$ cat src/rtl/uart_tx_arbiter.sv
// uart_tx_arbiter: 4-way round-robin arbiter feeding a single UART transmitter.
// Define UART_ARB_GAP_EN to hold GAP_CYCLES idle cycles after every byte.
module uart_tx_arbiter #(
   parameter int unsigned TIMEOUT_CYCLES = 8192,
   parameter int unsigned GAP_CYCLES     = 50000
) (
   input  logic        CLK_50,
   input  logic        RST,
   input  logic [3:0]  req_valid,
   input  logic [31:0] req_byte,
   output logic [3:0]  req_ack,
   output logic [3:0]  req_done,
   output logic [3:0]  req_err,
   output logic        tx_dv,
   output logic [7:0]  tx_byte,
   input  logic        tx_active,
   input  logic        tx_done,
   output logic [1:0]  grant_id,
   output logic        busy
);

   localparam int unsigned TW = $clog2(TIMEOUT_CYCLES + 1);
   localparam logic [TW-1:0] TMO_LAST = TW'(TIMEOUT_CYCLES - 1);

   if (TIMEOUT_CYCLES < 1 || GAP_CYCLES < 1) begin : g_bad_cfg
      $error("uart_tx_arbiter: cycle parameters must be >= 1");
   end

`ifdef UART_ARB_GAP_EN
   localparam int unsigned GW = $clog2(GAP_CYCLES + 1);
   localparam logic [GW-1:0] GAP_LAST = GW'(GAP_CYCLES - 1);
   typedef enum logic [1:0] {IDLE, LAUNCH, WAIT_DONE, GAP} state_e;
   localparam state_e AFTER_TX = GAP;
   logic [GW-1:0] gap_q, gap_d;
`else
   typedef enum logic [1:0] {IDLE, LAUNCH, WAIT_DONE} state_e;
   localparam state_e AFTER_TX = IDLE;
`endif

   state_e      state_q, state_d;
   logic [1:0]  rr_q, rr_d;
   logic [TW-1:0] tmo_q, tmo_d;
   logic [3:0]  ack_q, ack_d;
   logic [3:0]  done_q, done_d;
   logic [3:0]  err_q, err_d;
   logic        dv_q, dv_d;
   logic [7:0]  byte_q, byte_d;
   logic [1:0]  gid_q, gid_d;
   logic        busy_q, busy_d;

   logic        win_vld;
   logic [1:0]  win_idx;

   // Descending scan so the lowest offset from rr_q wins.
   always_comb begin
      win_vld = 1'b0;
      win_idx = rr_q;
      for (int k = 3; k >= 0; k--) begin
         if (req_valid[rr_q + 2'(k)]) begin
            win_vld = 1'b1;
            win_idx = rr_q + 2'(k);
         end
      end
   end

   always_comb begin
      state_d = state_q;
      rr_d    = rr_q;
      tmo_d   = '0;
      ack_d   = '0;
      done_d  = '0;
      err_d   = '0;
      dv_d    = 1'b0;
      byte_d  = byte_q;
      gid_d   = gid_q;
`ifdef UART_ARB_GAP_EN
      gap_d   = '0;
`endif
      case (state_q)
         IDLE: begin
            if (win_vld && !tx_active) begin
               state_d = LAUNCH;
               byte_d  = req_byte[{win_idx, 3'b000} +: 8];
               gid_d   = win_idx;
               rr_d    = win_idx + 2'd1;
               ack_d[win_idx] = 1'b1;
               dv_d    = 1'b1;
            end
         end
         LAUNCH: state_d = WAIT_DONE;
         WAIT_DONE: begin
            tmo_d = tmo_q + 1'b1;
            // A done in the final timeout cycle still counts as done.
            if (tx_done) begin
               done_d[gid_q] = 1'b1;
               state_d = AFTER_TX;
            end else if (tmo_q == TMO_LAST) begin
               err_d[gid_q] = 1'b1;
               state_d = AFTER_TX;
            end
         end
`ifdef UART_ARB_GAP_EN
         GAP: begin
            gap_d = gap_q + 1'b1;
            if (gap_q == GAP_LAST) begin
               state_d = IDLE;
            end
         end
`endif
         default: state_d = IDLE;
      endcase
      busy_d = (state_d != IDLE);
   end

   always_ff @(posedge CLK_50) begin
      if (RST) begin
         state_q <= IDLE;
         rr_q    <= '0;
         tmo_q   <= '0;
         ack_q   <= '0;
         done_q  <= '0;
         err_q   <= '0;
         dv_q    <= 1'b0;
         byte_q  <= 8'h00;
         gid_q   <= '0;
         busy_q  <= 1'b0;
`ifdef UART_ARB_GAP_EN
         gap_q   <= '0;
`endif
      end else begin
         state_q <= state_d;
         rr_q    <= rr_d;
         tmo_q   <= tmo_d;
         ack_q   <= ack_d;
         done_q  <= done_d;
         err_q   <= err_d;
         dv_q    <= dv_d;
         byte_q  <= byte_d;
         gid_q   <= gid_d;
         busy_q  <= busy_d;
`ifdef UART_ARB_GAP_EN
         gap_q   <= gap_d;
`endif
      end
   end

   assign req_ack  = ack_q;
   assign req_done = done_q;
   assign req_err  = err_q;
   assign tx_dv    = dv_q;
   assign tx_byte  = byte_q;
   assign grant_id = gid_q;
   assign busy     = busy_q;

endmodule

$ cat config.mk
export PLATFORM = ihp-sg13g2
export DESIGN_NAME = uart_tx_arbiter
export DESIGN_NICKNAME = d
export VERILOG_FILES = /design/src/rtl/uart_tx_arbiter.sv
export SDC_FILE = /design/constraint.sdc
export NUM_CORES = 1
export LEC_CHECK = 0
export BUFFER_PORTS_ARGS = -buffer_cell sg13g2_buf_2
export CAP_MARGIN = 20
export CORE_MARGIN = 24
export CORE_UTILIZATION = 39
export CTS_CLUSTER_DIAMETER = 30
export DETAILED_ROUTE_END_ITERATION = 10
export SYNTH_ARGS = -nofsm -noshare
export SYNTH_HDL_FRONTEND = slang
export SYNTH_SLANG_ARGS = --single-unit
export TNS_END_PERCENT = 100
$ cat constraint.sdc
create_clock -name CLK_50 -period 2.7 [get_ports CLK_50]
set_clock_uncertainty 0.2 [all_clocks]
set_input_delay 0.135 -clock CLK_50 [delete_from_list [all_inputs] [get_ports CLK_50]]
set_output_delay 0.135 -clock CLK_50 [all_outputs]
set_load 0.005 [all_outputs]
# Word-level counts from Yosys, hierarchy flattened
# Cells that the tools add are included.
# W data, S select, Z words.
# word_totals
register_bits,42
# classes
n_shift,1
add_sub_neg,5
order_cmp,8
n_eq_ne,3
n_reduce_logical,12
mux,25
n_bitwise,5
# op_table
op,n
$shiftx A32 B6 Y8,1
$lt A2 B3 Y1 const B,6
$add A14 B1 Y14 const B,1
$eq A14 B13 Y1 const B,1
$mux W2,7
$mux W1,11
$bmux W1 S2,4
$pmux W2 S3,1
$reduce_or A3 Y1,2
$not A1 Y1,5
$add A2 B1 Y2 const B,2
$add A2 B2 Y2 const B,2
$demux W1 S2,2
$ge A2 B1 Y1 const B,2
$reduce_or A2 Y1,2
$reduce_or A4 Y1,1
$logic_and A1 B1 Y1,3
$eq A2 B1 Y1 const B,1
$eq A2 B2 Y1 const B,1
$logic_not A2 Y1,1
$reduce_and A2 Y1,1
$reduce_bool A2 Y1,1
$logic_not A1 Y1,1

# Logic depth before layout (Yosys ltp)
# Gate-level depths: netlist of the first run.
# depth
ltp_word,11
depth_mapped,8

# Worst setup path before layout of the first run
# No wires, ideal clock.
# synth_timing
path_type,register to register
from,reg rr_q[1]
to,reg byte_q[3] (netlist: tx_byte[3])
slack_ps,1318
setup_time_ps,124
path_stages_with_launch,8
synth_period_minus_slack_ps,1382
arrival_ps,1058
path_cell_list,dfrbpq_1 or3_1 nand4_1 nand2_1 buf_2 mux4_1 a21oi_1 nor2_1
# synth_via
elab_chain_cells,9
word_cells_on_any_way,22
cone_classes,add/sub: 3; shift: 1; mux: 16; reduce/logical: 2
# synth_rtl
item,line_no,rtl
start: declaration,41,"logic [1:0] rr_q, rr_d;"
start signal: assignment,132,rr_q <= rr_d;
branches (longest 9 deep; another with $add A2 B2 Y2),n/a,
end signal: assignment,138,byte_q <= byte_d;
end: declaration,47,"logic [7:0] byte_q, byte_d;"
# Several ways; the timed one is not identified. The select of a mux whose other input is x is not followed.
# A chain may end at the register's enable or synchronous reset.

# Worst setup path after layout of the first run
# layout_timing
from,reg rr_q[1]
to,reg byte_q[5] (netlist: tx_byte[5])
# Same word-level chain as after synthesis.

==> metrics.txt, run 1 <==
outcome=finished, final reports clean; Setup WS post-layout=~0.72 ns; Max Freq=between 500 and 600 MHz; Die H=approximately 140 um; final setup fails=0; DP HPWL=5.64 mm; Clock Tree Buf Depth=2; Die W=~140 um; static leakage=291 nW; dpl ws=around 0.93 ns; setup TNS=0 ns; # DRC=0; Tap Cells=0; slew margin rel.=0.793; Fin. Hold Viols=0; Cells after Synth=about 200; Post-CTS Setup Inserts=0; reg2reg setup slack=around 0.72 ns; hold wc startpoint=tx_active; Sw Pwr=roughly 220 uW; type of origin of the critical path=flop; largest net degree at the start of global routing=9; number of antenna diodes=0; worst skew pair latency=0.23 ns; Final min period=1.98 ns; FILL cells=552; post-route cell area=4780 um2; CTS resizes=0; GP Congestion=~0.57; Antenna Nets Post-Route=0; Cell Area, Synth=about 3700 um2; Seq pwr share=0.674; die area=roughly 21,000 um2; post-placement cell area=roughly 4600 um2; GRT Total Usage=0.0466; CTS tree=done; cts bufs inserted=9; area added between synthesis and finish=30.4%; Avg WL per Cell=around 22 um; CP Class=reg -> reg; CTS root buf=buf_4; max-fanout violation count=0; worst hold path type=in -> reg; worst r2r src=rr_q[1]$_SDFFE_PP0P_; RSZ-0062 raised after global routing=false; Net Sw Frac=0.168; clock-pin slew on the worst setup and hold paths=0.04 ns; worst setup path startpoint=rr_q[1]$_SDFFE_PP0P_; core area=approximately 9000 um2; maximum VDD drop=1950 uV; Clk network pwr share=0.205; Yosys reg bits=42; Int Pwr=approximately 1.1 mW; initial antenna violation count=0; synth unique cells=28; Vias=approximately 1,600; max cap viols=0; H-Tree Depth=3; Slew @ Worst Pin=slightly above 0.5 ns; CP arrival=between 1.5 and 2 ns; starting density of the core=0.400; final worst path period share=0.735; synth warn=1; Worst Hold Path EP=tx_byte[1]$_SDFFE_PP0P_; hold bufs inserted after CTS=4; register area share after synthesis=0.561; first-pass GRT wire length=10.8 mm; Hold Crit Depth=4; layout cell share with drive strength beyond 1=0.238; worst flop-to-flop path endpoint=tx_byte[5]$_SDFFE_PP0P_; crit path max fanout=8; Comb pwr share=0.120; CTS Sinks=42; I/O Buffers=63; post-synthesis average cell area=roughly 19 um2; DR iter-0 viols=78; router iterations before antenna repair=4; Reg2Reg Depth=8; Final #Nets=355; GRT overflow=0; # rows=25; number of global-route vias before repair=roughly 1,700; Worst Setup End Kind=flop; Power Density=between 200 and 300 nW/um2; max-slew violation count=0; WP data required=approximately 2.6 ns; Detailed Route WL=around 7 mm; I/O pins=between 60 and 70; Vias/cell=4.92
[sequential cells by signal (all words and copies together), names as in the netlist]
register	flops
busy	1
grant_id	2
req_ack	4
req_done	4
req_err	4
rr_q	2
state_q	2
tmo_q	14
tx_byte	8
tx_dv	1
[worst max path at each step]
stage | endpoint | slack [ns] | cells after the start
3_3_place_gp | tx_byte[0]$_SDFFE_PP0P_ | 1.01 | 7
2_1_floorplan | tx_byte[3]$_SDFFE_PP0P_ | 1.32 | 7
3_5_place_dp | tx_byte[0]$_SDFFE_PP0P_ | 0.93 | 7
4_1_cts | tx_byte[5]$_SDFFE_PP0P_ | 0.70 | 8
6_report | tx_byte[5]$_SDFFE_PP0P_ | 0.72 | 8
5_1_grt | tx_byte[5]$_SDFFE_PP0P_ | 0.56 | 8
[cell usage in the layout (no fill, tap or decap), types with 4 or more instances in the layout]
| cell | count |
|---|---|
| a21oi_1 | 10 |
| and2_1 | 12 |
| buf_1 | 8 |
| buf_2 | 63 |
| buf_4 | 9 |
| dfrbpq_1 | 42 |
| dlygate4sd3_1 | 4 |
| inv_1 | 13 |
| mux4_1 | 7 |
| nand2_1 | 10 |
| nand2b_1 | 5 |
| nand3_1 | 7 |
| nor2_1 | 35 |
| nor2b_1 | 8 |
| nor3_1 | 4 |
| nor4_1 | 4 |
| o21ai_1 | 8 |
| tiehi | 42 |
| xnor2_1 | 7 |
| xor2_1 | 7 |
[power by group through the flow]
stage          clock, mW  sequential (mW)  combinational (mW)
3_5_place_dp           0            0.895               0.157
4_1_cts            0.279            0.883               0.160
6_report           0.269            0.883               0.158
2_1_floorplan          0            0.891               0.100
3_3_place_gp           0            0.894               0.155
5_1_grt            0.304            0.885               0.177
[final cells by class]
cell class              instances  area [um2]  share of cell area
multi-input cells             137        1500               0.314
flip-flops and latches         42        2060               0.430
clock inverters                 6        32.7             0.00683
clock buffers                   9         131              0.0273
repair buffers                 76         719               0.150
inverters                       7        38.1             0.00797
tie cells                      42         305              0.0637
[Yosys cell counts, drive strengths merged]
master,instances,area [um2]
nand2b,5,45.4
xnor2,7,102
nor2,35,254
or4,1,14.5
xor2,7,102
buf,8,63.5
o21ai,8,72.6
a21oi,10,90.7
and4,3,45.4
nand3b,2,25.4
nor2b,8,72.6
nand2,11,83.5
a22oi,1,10.8
and2,12,109
nand4,2,21.8
or3,1,12.7
inv,7,38.1
dfrbpq,42,2060
nor3,5,52.6
tiehi,1,7.26
a21o,1,12.7
nor4,4,43.5
nand3,7,63.5
mux4,7,267
[worst max-delay path: stages, from the launching register on]
cell and delay [ns]:
dfrbpq_1 0.25, or3_1 0.12, nand4_1 0.19, nand2_1 0.20
buf_1 0.27, nand3b_1 0.13, a21oi_1 0.08, dlygate4sd3_1 0.38
nor4_1 0.05
[stage by stage]
step	power, mW	util	instances	hold WS [ns]
floorplan	0.991	-	236	0.0160
global placement	1.05	0.497	300	0.0991
detailed placement	1.05	0.497	300	0.102
CTS	1.32	0.522	319	0.0121
global route	1.37	0.522	319	0.00973
finish	1.31	0.522	319	0.0123
[cell families after synthesis]
kind of cell	share of synthesized area
flops	0.561
other cells	0.00198
xor+xnor	0.0554
buf+inv	0.0277
compound gates	0.0510
mux	0.0727
simple gates	0.230
[metal layers]
metal,GRT usage,vias to the layer above,routed length (um)
Metal3,0.0788,19,3270
Metal2,0.111,650,3580
Metal4,0,0,102
Metal1,-,902,-
Metal5,0,-,0
Power figures use the tool's default switching activity.
==> run 2, diff against run 1 <==
--- a/config.mk
+++ b/config.mk
@@ -5,6 +5,7 @@
 export SDC_FILE = /design/constraint.sdc
 export NUM_CORES = 1
 export LEC_CHECK = 0
+export ABC_AREA = 1
 export BUFFER_PORTS_ARGS = -buffer_cell sg13g2_buf_2
 export CAP_MARGIN = 20
 export CORE_MARGIN = 24
==> constraint.sdc (replaced) <==
create_clock -name CLK_50 -period 1.7 [get_ports CLK_50]
set_clock_uncertainty 0.2 [all_clocks]
set_input_delay 0.085 -clock CLK_50 [delete_from_list [all_inputs] [get_ports CLK_50]]
set_output_delay 0.085 -clock CLK_50 [all_outputs]
set_load 0.005 [all_outputs]
==> run 2 against run 1 <==
Net effect: largest cell class unchanged; area after synthesis is 8.1% higher; sequential power rose by 70%; clock power increased by 61%; sequential share of layout area down 7.8 points; sequential cell count did not move; worst hold slack got worse by 0.0052 ns; core utilization grew 7.0 points; via count is 45% higher.
==> metrics.txt, run 2 <==
post-synthesis average cell area=14.5 um2 (-23%); number of antenna diodes=0 (unchanged); Vias=2,281 (+45%); Hold Crit Depth=5 (+1); max cap viols=0 (unchanged); die area=22,100 um2 (+5.4%); crit path max fanout=8 (unchanged); worst path bufs/invs=4 (+2); Post-Layout Cell Count=451 (+41%); number of global-route vias before repair=2,206 (+28%); Main synth FF type=dfrbpq_1; Die H=149 um (+2.6%); Clk network pwr share=0.151 (-0.054); max-fanout violation count=0 (unchanged); I/O Buffers=63 (unchanged); Cells after Synth=274 (+41%); max incr delay on CP=0.22 ns (-0.16 ns); Tap Cells=0 (unchanged); commonest non-fill, non-tap cells in the layout=buf_2 (67), tiehi (42), dfrbpq_1 (38), nor2_1 (36); Slew @ Worst Pin=0.195 ns (-0.322 ns); CTS tree=done; type of origin of the critical path=flop; final worst path period share=0.952 (+0.218); Net Sw Frac=0.272 (+0.104); CTS Sinks=42 (unchanged); post-placement cell area=4950 um2 (+8.7%); Sw Pwr=778 uW (+250%); router iterations before antenna repair=4 (unchanged); Fin. Hold Viols=0 (unchanged); top post-synthesis cells by count=dfrbpq_1 (42), nand2_1 (41), nor2_1 (40); most common cell in the netlist=dfrbpq_1; Yosys reg bits=42 (unchanged); largest net degree at the start of global routing=9 (unchanged); Seq pwr share=0.523 (-0.151); Placed Instances=393 (+31%); Final min period=1.62 ns (-0.364 ns); leading area contributor after synthesis=dfrbpq_1; synth warn=1 (unchanged); Reg with most FFs=tmo_q; Worst Setup End Kind=flop; CTS root buf=buf_4; worst skew pair latency=0.23 ns (about the same); Comb pwr share=0.326 (+0.206); GRT Total Usage=0.0575 (+0.0109); Vias/cell=5.06 (+2.7%); DR iter-0 viols=173 (+120%); Largest register FFs=14 (unchanged); DP HPWL=6.68 mm (+19%); first-pass GRT wire length=13.9 mm (+28%); critical path depth in cells=13 (+5); cts bufs inserted=9 (unchanged); top cells by area, synth=dfrbpq_1 (52%), nand2_1 (7.5%), nor2_1 (7.3%); initial antenna violation count=0 (unchanged); reg2reg setup slack=0.08 ns (-0.64 ns); delay-heaviest family, CP=simple AND/OR/NAND/NOR gates; maximum VDD drop=8820 uV (+350%); # rows=26 (+4.0%); static leakage=287 nW (-1.3%); FILL cells=544 (-1.4%); starting density of the core=0.400 (about the same); # DRC=0 (unchanged); Detailed Route WL=9.30 mm (+34%); Yosys top cell area share=0.519 (-0.0419); most used cell, CP=nor2_1; post-route cell area=5860 um2 (+23%); layout cell share with drive strength beyond 1=0.257 (+0.0190); Final #Nets=487 (+37%); WP data required=1.62 ns (-0.99 ns); Die W=149 um (+2.6%); Avg WL per Cell=20.6 um (-5.4%); clock-pin slew on the worst setup and hold paths=0.05 ns (about the same); Reg2Reg Depth=13 (+5); GRT overflow=0 (unchanged); most common cell after layout, fill and taps aside=buf_2; Metal3 Track Usage GR=0.0823 (+0.00350); Power Density=488 nW/um2 (+78%); Antenna Nets Post-Route=0 (unchanged); GP Congestion=0.522 (-9.1%); slew margin rel.=0.922 (+0.129); global route hottest layer=Metal2; CP max stage cell=dfrbpq_2; H-Tree Depth=3 (unchanged); CP arrival=1.54 ns (-0.35 ns); synth unique cells=24 (-14%); GRT Metal2 Usage=0.156 (+0.0454); Metal4 usage in global routing=0 (unchanged); register area share after synthesis=0.519 (-0.0419); Max Freq=618 MHz (+22%); crit path cell chain=buf_8, nor2_1, nor3_1, nor2_1, buf_1, nand2_1, nor3_1, nor3_2, inv_2, buf_1, nor2_1, nor2b_1, nor2b_1; worst hold path type=in -> reg; core area=9910 um2 (+8.1%); Int Pwr=2.08 mW (+91%); CP Class=reg -> reg; Cell Area, Synth=3960 um2 (+8.1%); final setup fails=0 (unchanged); I/O pins=64 (unchanged); area added between synthesis and finish=47.9%; max-slew violation count=0 (unchanged); Clock Tree Buf Depth=2 (unchanged); outcome=finished, final reports clean
-- run 2: worst register-to-register path, stage delays in order, from the launching register on --
cell,delay [ns]
dfrbpq_2,0.22
buf_8,0.10
nor2_1,0.05
nor3_1,0.13
nor2_1,0.09
buf_1,0.09
nand2_1,0.04
nor3_1,0.04
nor3_2,0.10
inv_2,0.09
buf_1,0.12
nor2_1,0.09
nor2b_1,0.12
nor2b_1,0.04
-- run 2: logic make-up after synthesis --
| kind of cell | share of synthesized area |
|---|---|
| xor+xnor | 0.00733 |
| compound gates | 0.0426 |
| buf+inv | 0.0591 |
| other cells | 0.00183 |
| simple gates | 0.370 |
| flops | 0.519 |
-- run 2: area by class of cell --
class / count / area (um2) / area share
Inverter: 32 / 181 / 0.0310
Sequential cell: 42 / 2060 / 0.352
Clock inverter: 6 / 32.7 / 0.00557
Multi-Input combinational cell: 193 / 1750 / 0.298
Clock buffer: 9 / 131 / 0.0223
Timing Repair Buffer: 127 / 1400 / 0.239
Tie cell: 42 / 305 / 0.0520
-- run 2: final timing paths --
kind                              to                  from
min reg2reg      tmo_q[0]$_SDFF_PP0_   tmo_q[0]$_SDFF_PP0_
max          tx_byte[0]$_SDFFE_PP0P_  rr_q[0]$_SDFFE_PP0P_
min          tx_byte[2]$_SDFFE_PP0P_          req_byte[18]
max reg2reg  tx_byte[0]$_SDFFE_PP0P_  rr_q[0]$_SDFFE_PP0P_
-- run 2: what timing repair did --
item	4_1_cts	5_1_grt
hold buffers	34	0
setup endpoints to repair	5	17
hold endpoints to repair	27	0
resized for setup	2	29
setup buffers	0	9
pin swaps	0	6
-- run 2: stage by stage --
stage	power [mW]	utilization	TNS [ns]	setup slack [ns]	hold WS, ns
finish	2.86	0.592	0	0.0808	0.00711
CTS	2.73	0.573	0	0.0118	0.00250
floorplan	1.98	-	0	0.172	0.0105
global placement	2.24	0.500	-0.00897	-0.00897	0.0305
detailed placement	2.25	0.500	-0.206	-0.0670	0.0376
global route	3.02	0.592	-0.249	-0.0764	0.00847
-- run 2: power by group through the flow --
stage	clock network (mW)	logic, mW	registers [mW]
3_5_place_dp	0	0.737	1.51
6_report	0.432	0.934	1.50
2_1_floorplan	0	0.481	1.50
4_1_cts	0.444	0.795	1.49
5_1_grt	0.487	1.03	1.50
3_3_place_gp	0	0.732	1.51
-- run 2: metal layers --
layer / routed length [um] / up-vias
Metal1: - / 1217
Metal2: 5340 / 1002
Metal3: 3700 / 62
Metal4: 260 / 0
Metal5: 0 / -
==> run 3, diff against run 2 <==
==> constraint.sdc (replaced) <==
create_clock -name CLK_50 -period 2 [get_ports CLK_50]
set_clock_uncertainty 0.2 [all_clocks]
set_input_delay 0.1 -clock CLK_50 [delete_from_list [all_inputs] [get_ports CLK_50]]
set_output_delay 0.1 -clock CLK_50 [all_outputs]
set_load 0.005 [all_outputs]
==> run 3 against run 2 <==
Net effect: die area did not move; cell count fell by 4.4%; non-clock buffer count fell by 20; design area fell by 4.9%; critical path type unchanged; largest cell class unchanged.
==> metrics.txt, run 3 (synthesis gave the netlist of run 2 again) <==
area added between synthesis and finish=40.7%; CTS tree=done; DR iter-0 viols=152 (-12%); FILL cells=555 (+2.0%); setup TNS=0 ns (unchanged); Placed Instances=382 (-2.8%); Die W=149 um (unchanged); Worst Setup End Kind=flop; Worst Hold Path EP=tx_byte[2]$_SDFFE_PP0P_; GP Congestion=0.518 (-0.63%); worst path bufs/invs=1 (-3); Antenna Nets Post-Route=0 (unchanged); total length of routed Metal3 wires=3.70 mm (about the same); CP arrival=1.63 ns (+0.09 ns); clock-pin slew on the worst setup and hold paths=0.05 ns (about the same); final worst path period share=0.871 (-0.0812); max cap viols=0 (unchanged); layout cell share with drive strength beyond 1=0.202 (-0.0554); Reg with most FFs=tmo_q; core area=9910 um2 (unchanged); worst flop-to-flop path endpoint=req_err[0]$_SDFF_PP0_; delay-heaviest family, CP=simple AND/OR/NAND/NOR gates; # rows=26 (unchanged); Largest register FFs=14 (unchanged); Final #Nets=467 (-4.1%); Post-Layout Cell Count=431 (-4.4%); crit path cell chain=nand2_2, nor2b_2, nand2_2, nor2b_2, nand2_2, nor3_2, nand3_1, nor3_2, nand3_1, buf_4, nor4_1; Vias=2,152 (-5.7%); Vias/cell=4.99 (-1.3%); largest net degree at the start of global routing=9 (unchanged); router iterations before antenna repair=4 (unchanged); RSZ-0062 raised after global routing=false; die area=22,100 um2 (unchanged); Hold Crit Depth=5 (unchanged); worst skew pair latency=0.23 ns (about the same); register area=2060 um2 (-0.26%); worst hold path type=in -> reg; Tap Cells=0 (unchanged); WP data required=1.88 ns (+0.26 ns); Clock Tree Buf Depth=2 (unchanged); Fin Hold WS=0.00826 ns (+0.00115 ns); hold wc startpoint=req_byte[18]; Max Freq=574 MHz (-7.1%); GRT overflow=0 (unchanged); CTS root buf=buf_4; max incr delay on CP=0.21 ns (about the same); initial antenna violation count=0 (unchanged); CTS Sinks=42 (unchanged); critical path depth in cells=11 (-2); number of antenna diodes=0 (unchanged); worst r2r src=tmo_q[0]$_SDFF_PP0_; most common cell after layout, fill and taps aside=buf_2; H-Tree Depth=3 (unchanged); Avg WL per Cell=20.2 um (-2.2%); CP max stage cell=dfrbpq_1; type of origin of the critical path=flop; Reg2Reg Depth=11 (-2); commonest non-fill, non-tap cells in the layout=buf_2 (63), tiehi (42), dfrbpq_1 (41), nand2_1 (40), nor2_1 (39); DP HPWL=6.57 mm (-1.7%); Fin. Hold Viols=0 (unchanged); Slew @ Worst Pin=0.241 ns (+0.0456 ns); max-fanout violation count=0 (unchanged); final core occ=0.563 (-0.0291); outcome=finished, final reports clean; max-slew violation count=0 (unchanged); GRT Total Usage=0.0560 (-0.00156); Die H=149 um (unchanged); slew margin rel.=0.904 (-0.0182); CP Class=reg -> reg; area occupied by multi-input gates=1670 um2 (-4.5%); crit path max fanout=5 (-3); Final min period=1.74 ns (+0.123 ns); I/O pins=64 (unchanged); starting density of the core=0.400 (unchanged); Metal2 Routed Length=4.75 mm (-11%); dpl ws=0.142 ns (+0.209 ns); Setup WS post-layout=0.257 ns (+0.177 ns); cts bufs inserted=9 (unchanged); most used cell, CP=nand2_2; Power Density=409 nW/um2 (-16%); static leakage=300 nW (+4.5%); maximum VDD drop=9510 uV (+7.8%); final setup fails=0 (unchanged); first-pass GRT wire length=13.5 mm (-2.4%); I/O Buffers=63 (unchanged); # DRC=0 (unchanged); number of global-route vias before repair=2,201 (-0.23%); reg2reg setup slack=0.26 ns (+0.18 ns); Metal4 routed WL=230 um (-12%); Detailed Route WL=8.69 mm (-6.6%)
## run 3: cell count changes in the layout (fill, tap and decap cells not counted), sizes merged
cell	delta
buf	-19
dlygate4sd3	-1
## run 3: report_power, final
part	switching, mW	internal [mW]
sequential	0.0357	1.23
combinational	0.369	0.268
clock	0.195	0.174
total	0.600	1.68
## run 3: worst reg2reg max path, stage delays in order, from the launching register on
cell	delay (ns)
dfrbpq_1	0.21
nand2_2	0.06
nor2b_2	0.08
nand2_2	0.07
nor2b_2	0.08
nand2_2	0.07
nor3_2	0.12
nand3_1	0.18
nor3_2	0.16
nand3_1	0.15
buf_4	0.12
nor4_1	0.10
## run 3: area by class of cell
cell class | instances | area share
inverter | 32 | 0.0319
sequential | 42 | 0.369
clock inverter | 6 | 0.00586
timing repair buffer | 107 | 0.215
multi-input combinational | 193 | 0.300
clock buffer | 9 | 0.0234
tie | 42 | 0.0547
## run 3: how the worst max path moves through the flow
stage,start,to
floorplan,tmo_q[0]$_SDFF_PP0_,busy$_SDFF_PP0_
global route,tmo_q[0]$_SDFF_PP0_,req_err[0]$_SDFF_PP0_
global placement,rr_q[0]$_SDFFE_PP0P_,tx_byte[5]$_SDFFE_PP0P_
CTS,rr_q[0]$_SDFFE_PP0P_,tx_byte[5]$_SDFFE_PP0P_
detailed placement,rr_q[0]$_SDFFE_PP0P_,tx_byte[5]$_SDFFE_PP0P_
finish,tmo_q[0]$_SDFF_PP0_,req_err[0]$_SDFF_PP0_
## run 3: metal layers
metal,GRT usage,vias up,part of all wire
Metal1,-,1176,-
Metal2,0.146,926,0.55
Metal3,0.0850,50,0.43
Metal4,0,0,0.026
Metal5,0,-,0
## run 3: timing repair
item	4_1_cts	5_1_grt
hold buffers	33	0
hold endpoints to repair	24	0
resized for setup	0	3
setup buffers	0	1
endpoints found under the setup margin	0	9
## run 3: per-stage QoR
step,instance area (um2),power [mW]
2_1_floorplan,4260,1.68
3_3_place_gp,4850,1.87
3_5_place_dp,4850,1.87
4_1_cts,5550,2.28
5_1_grt,5570,2.42
6_report,5570,2.28
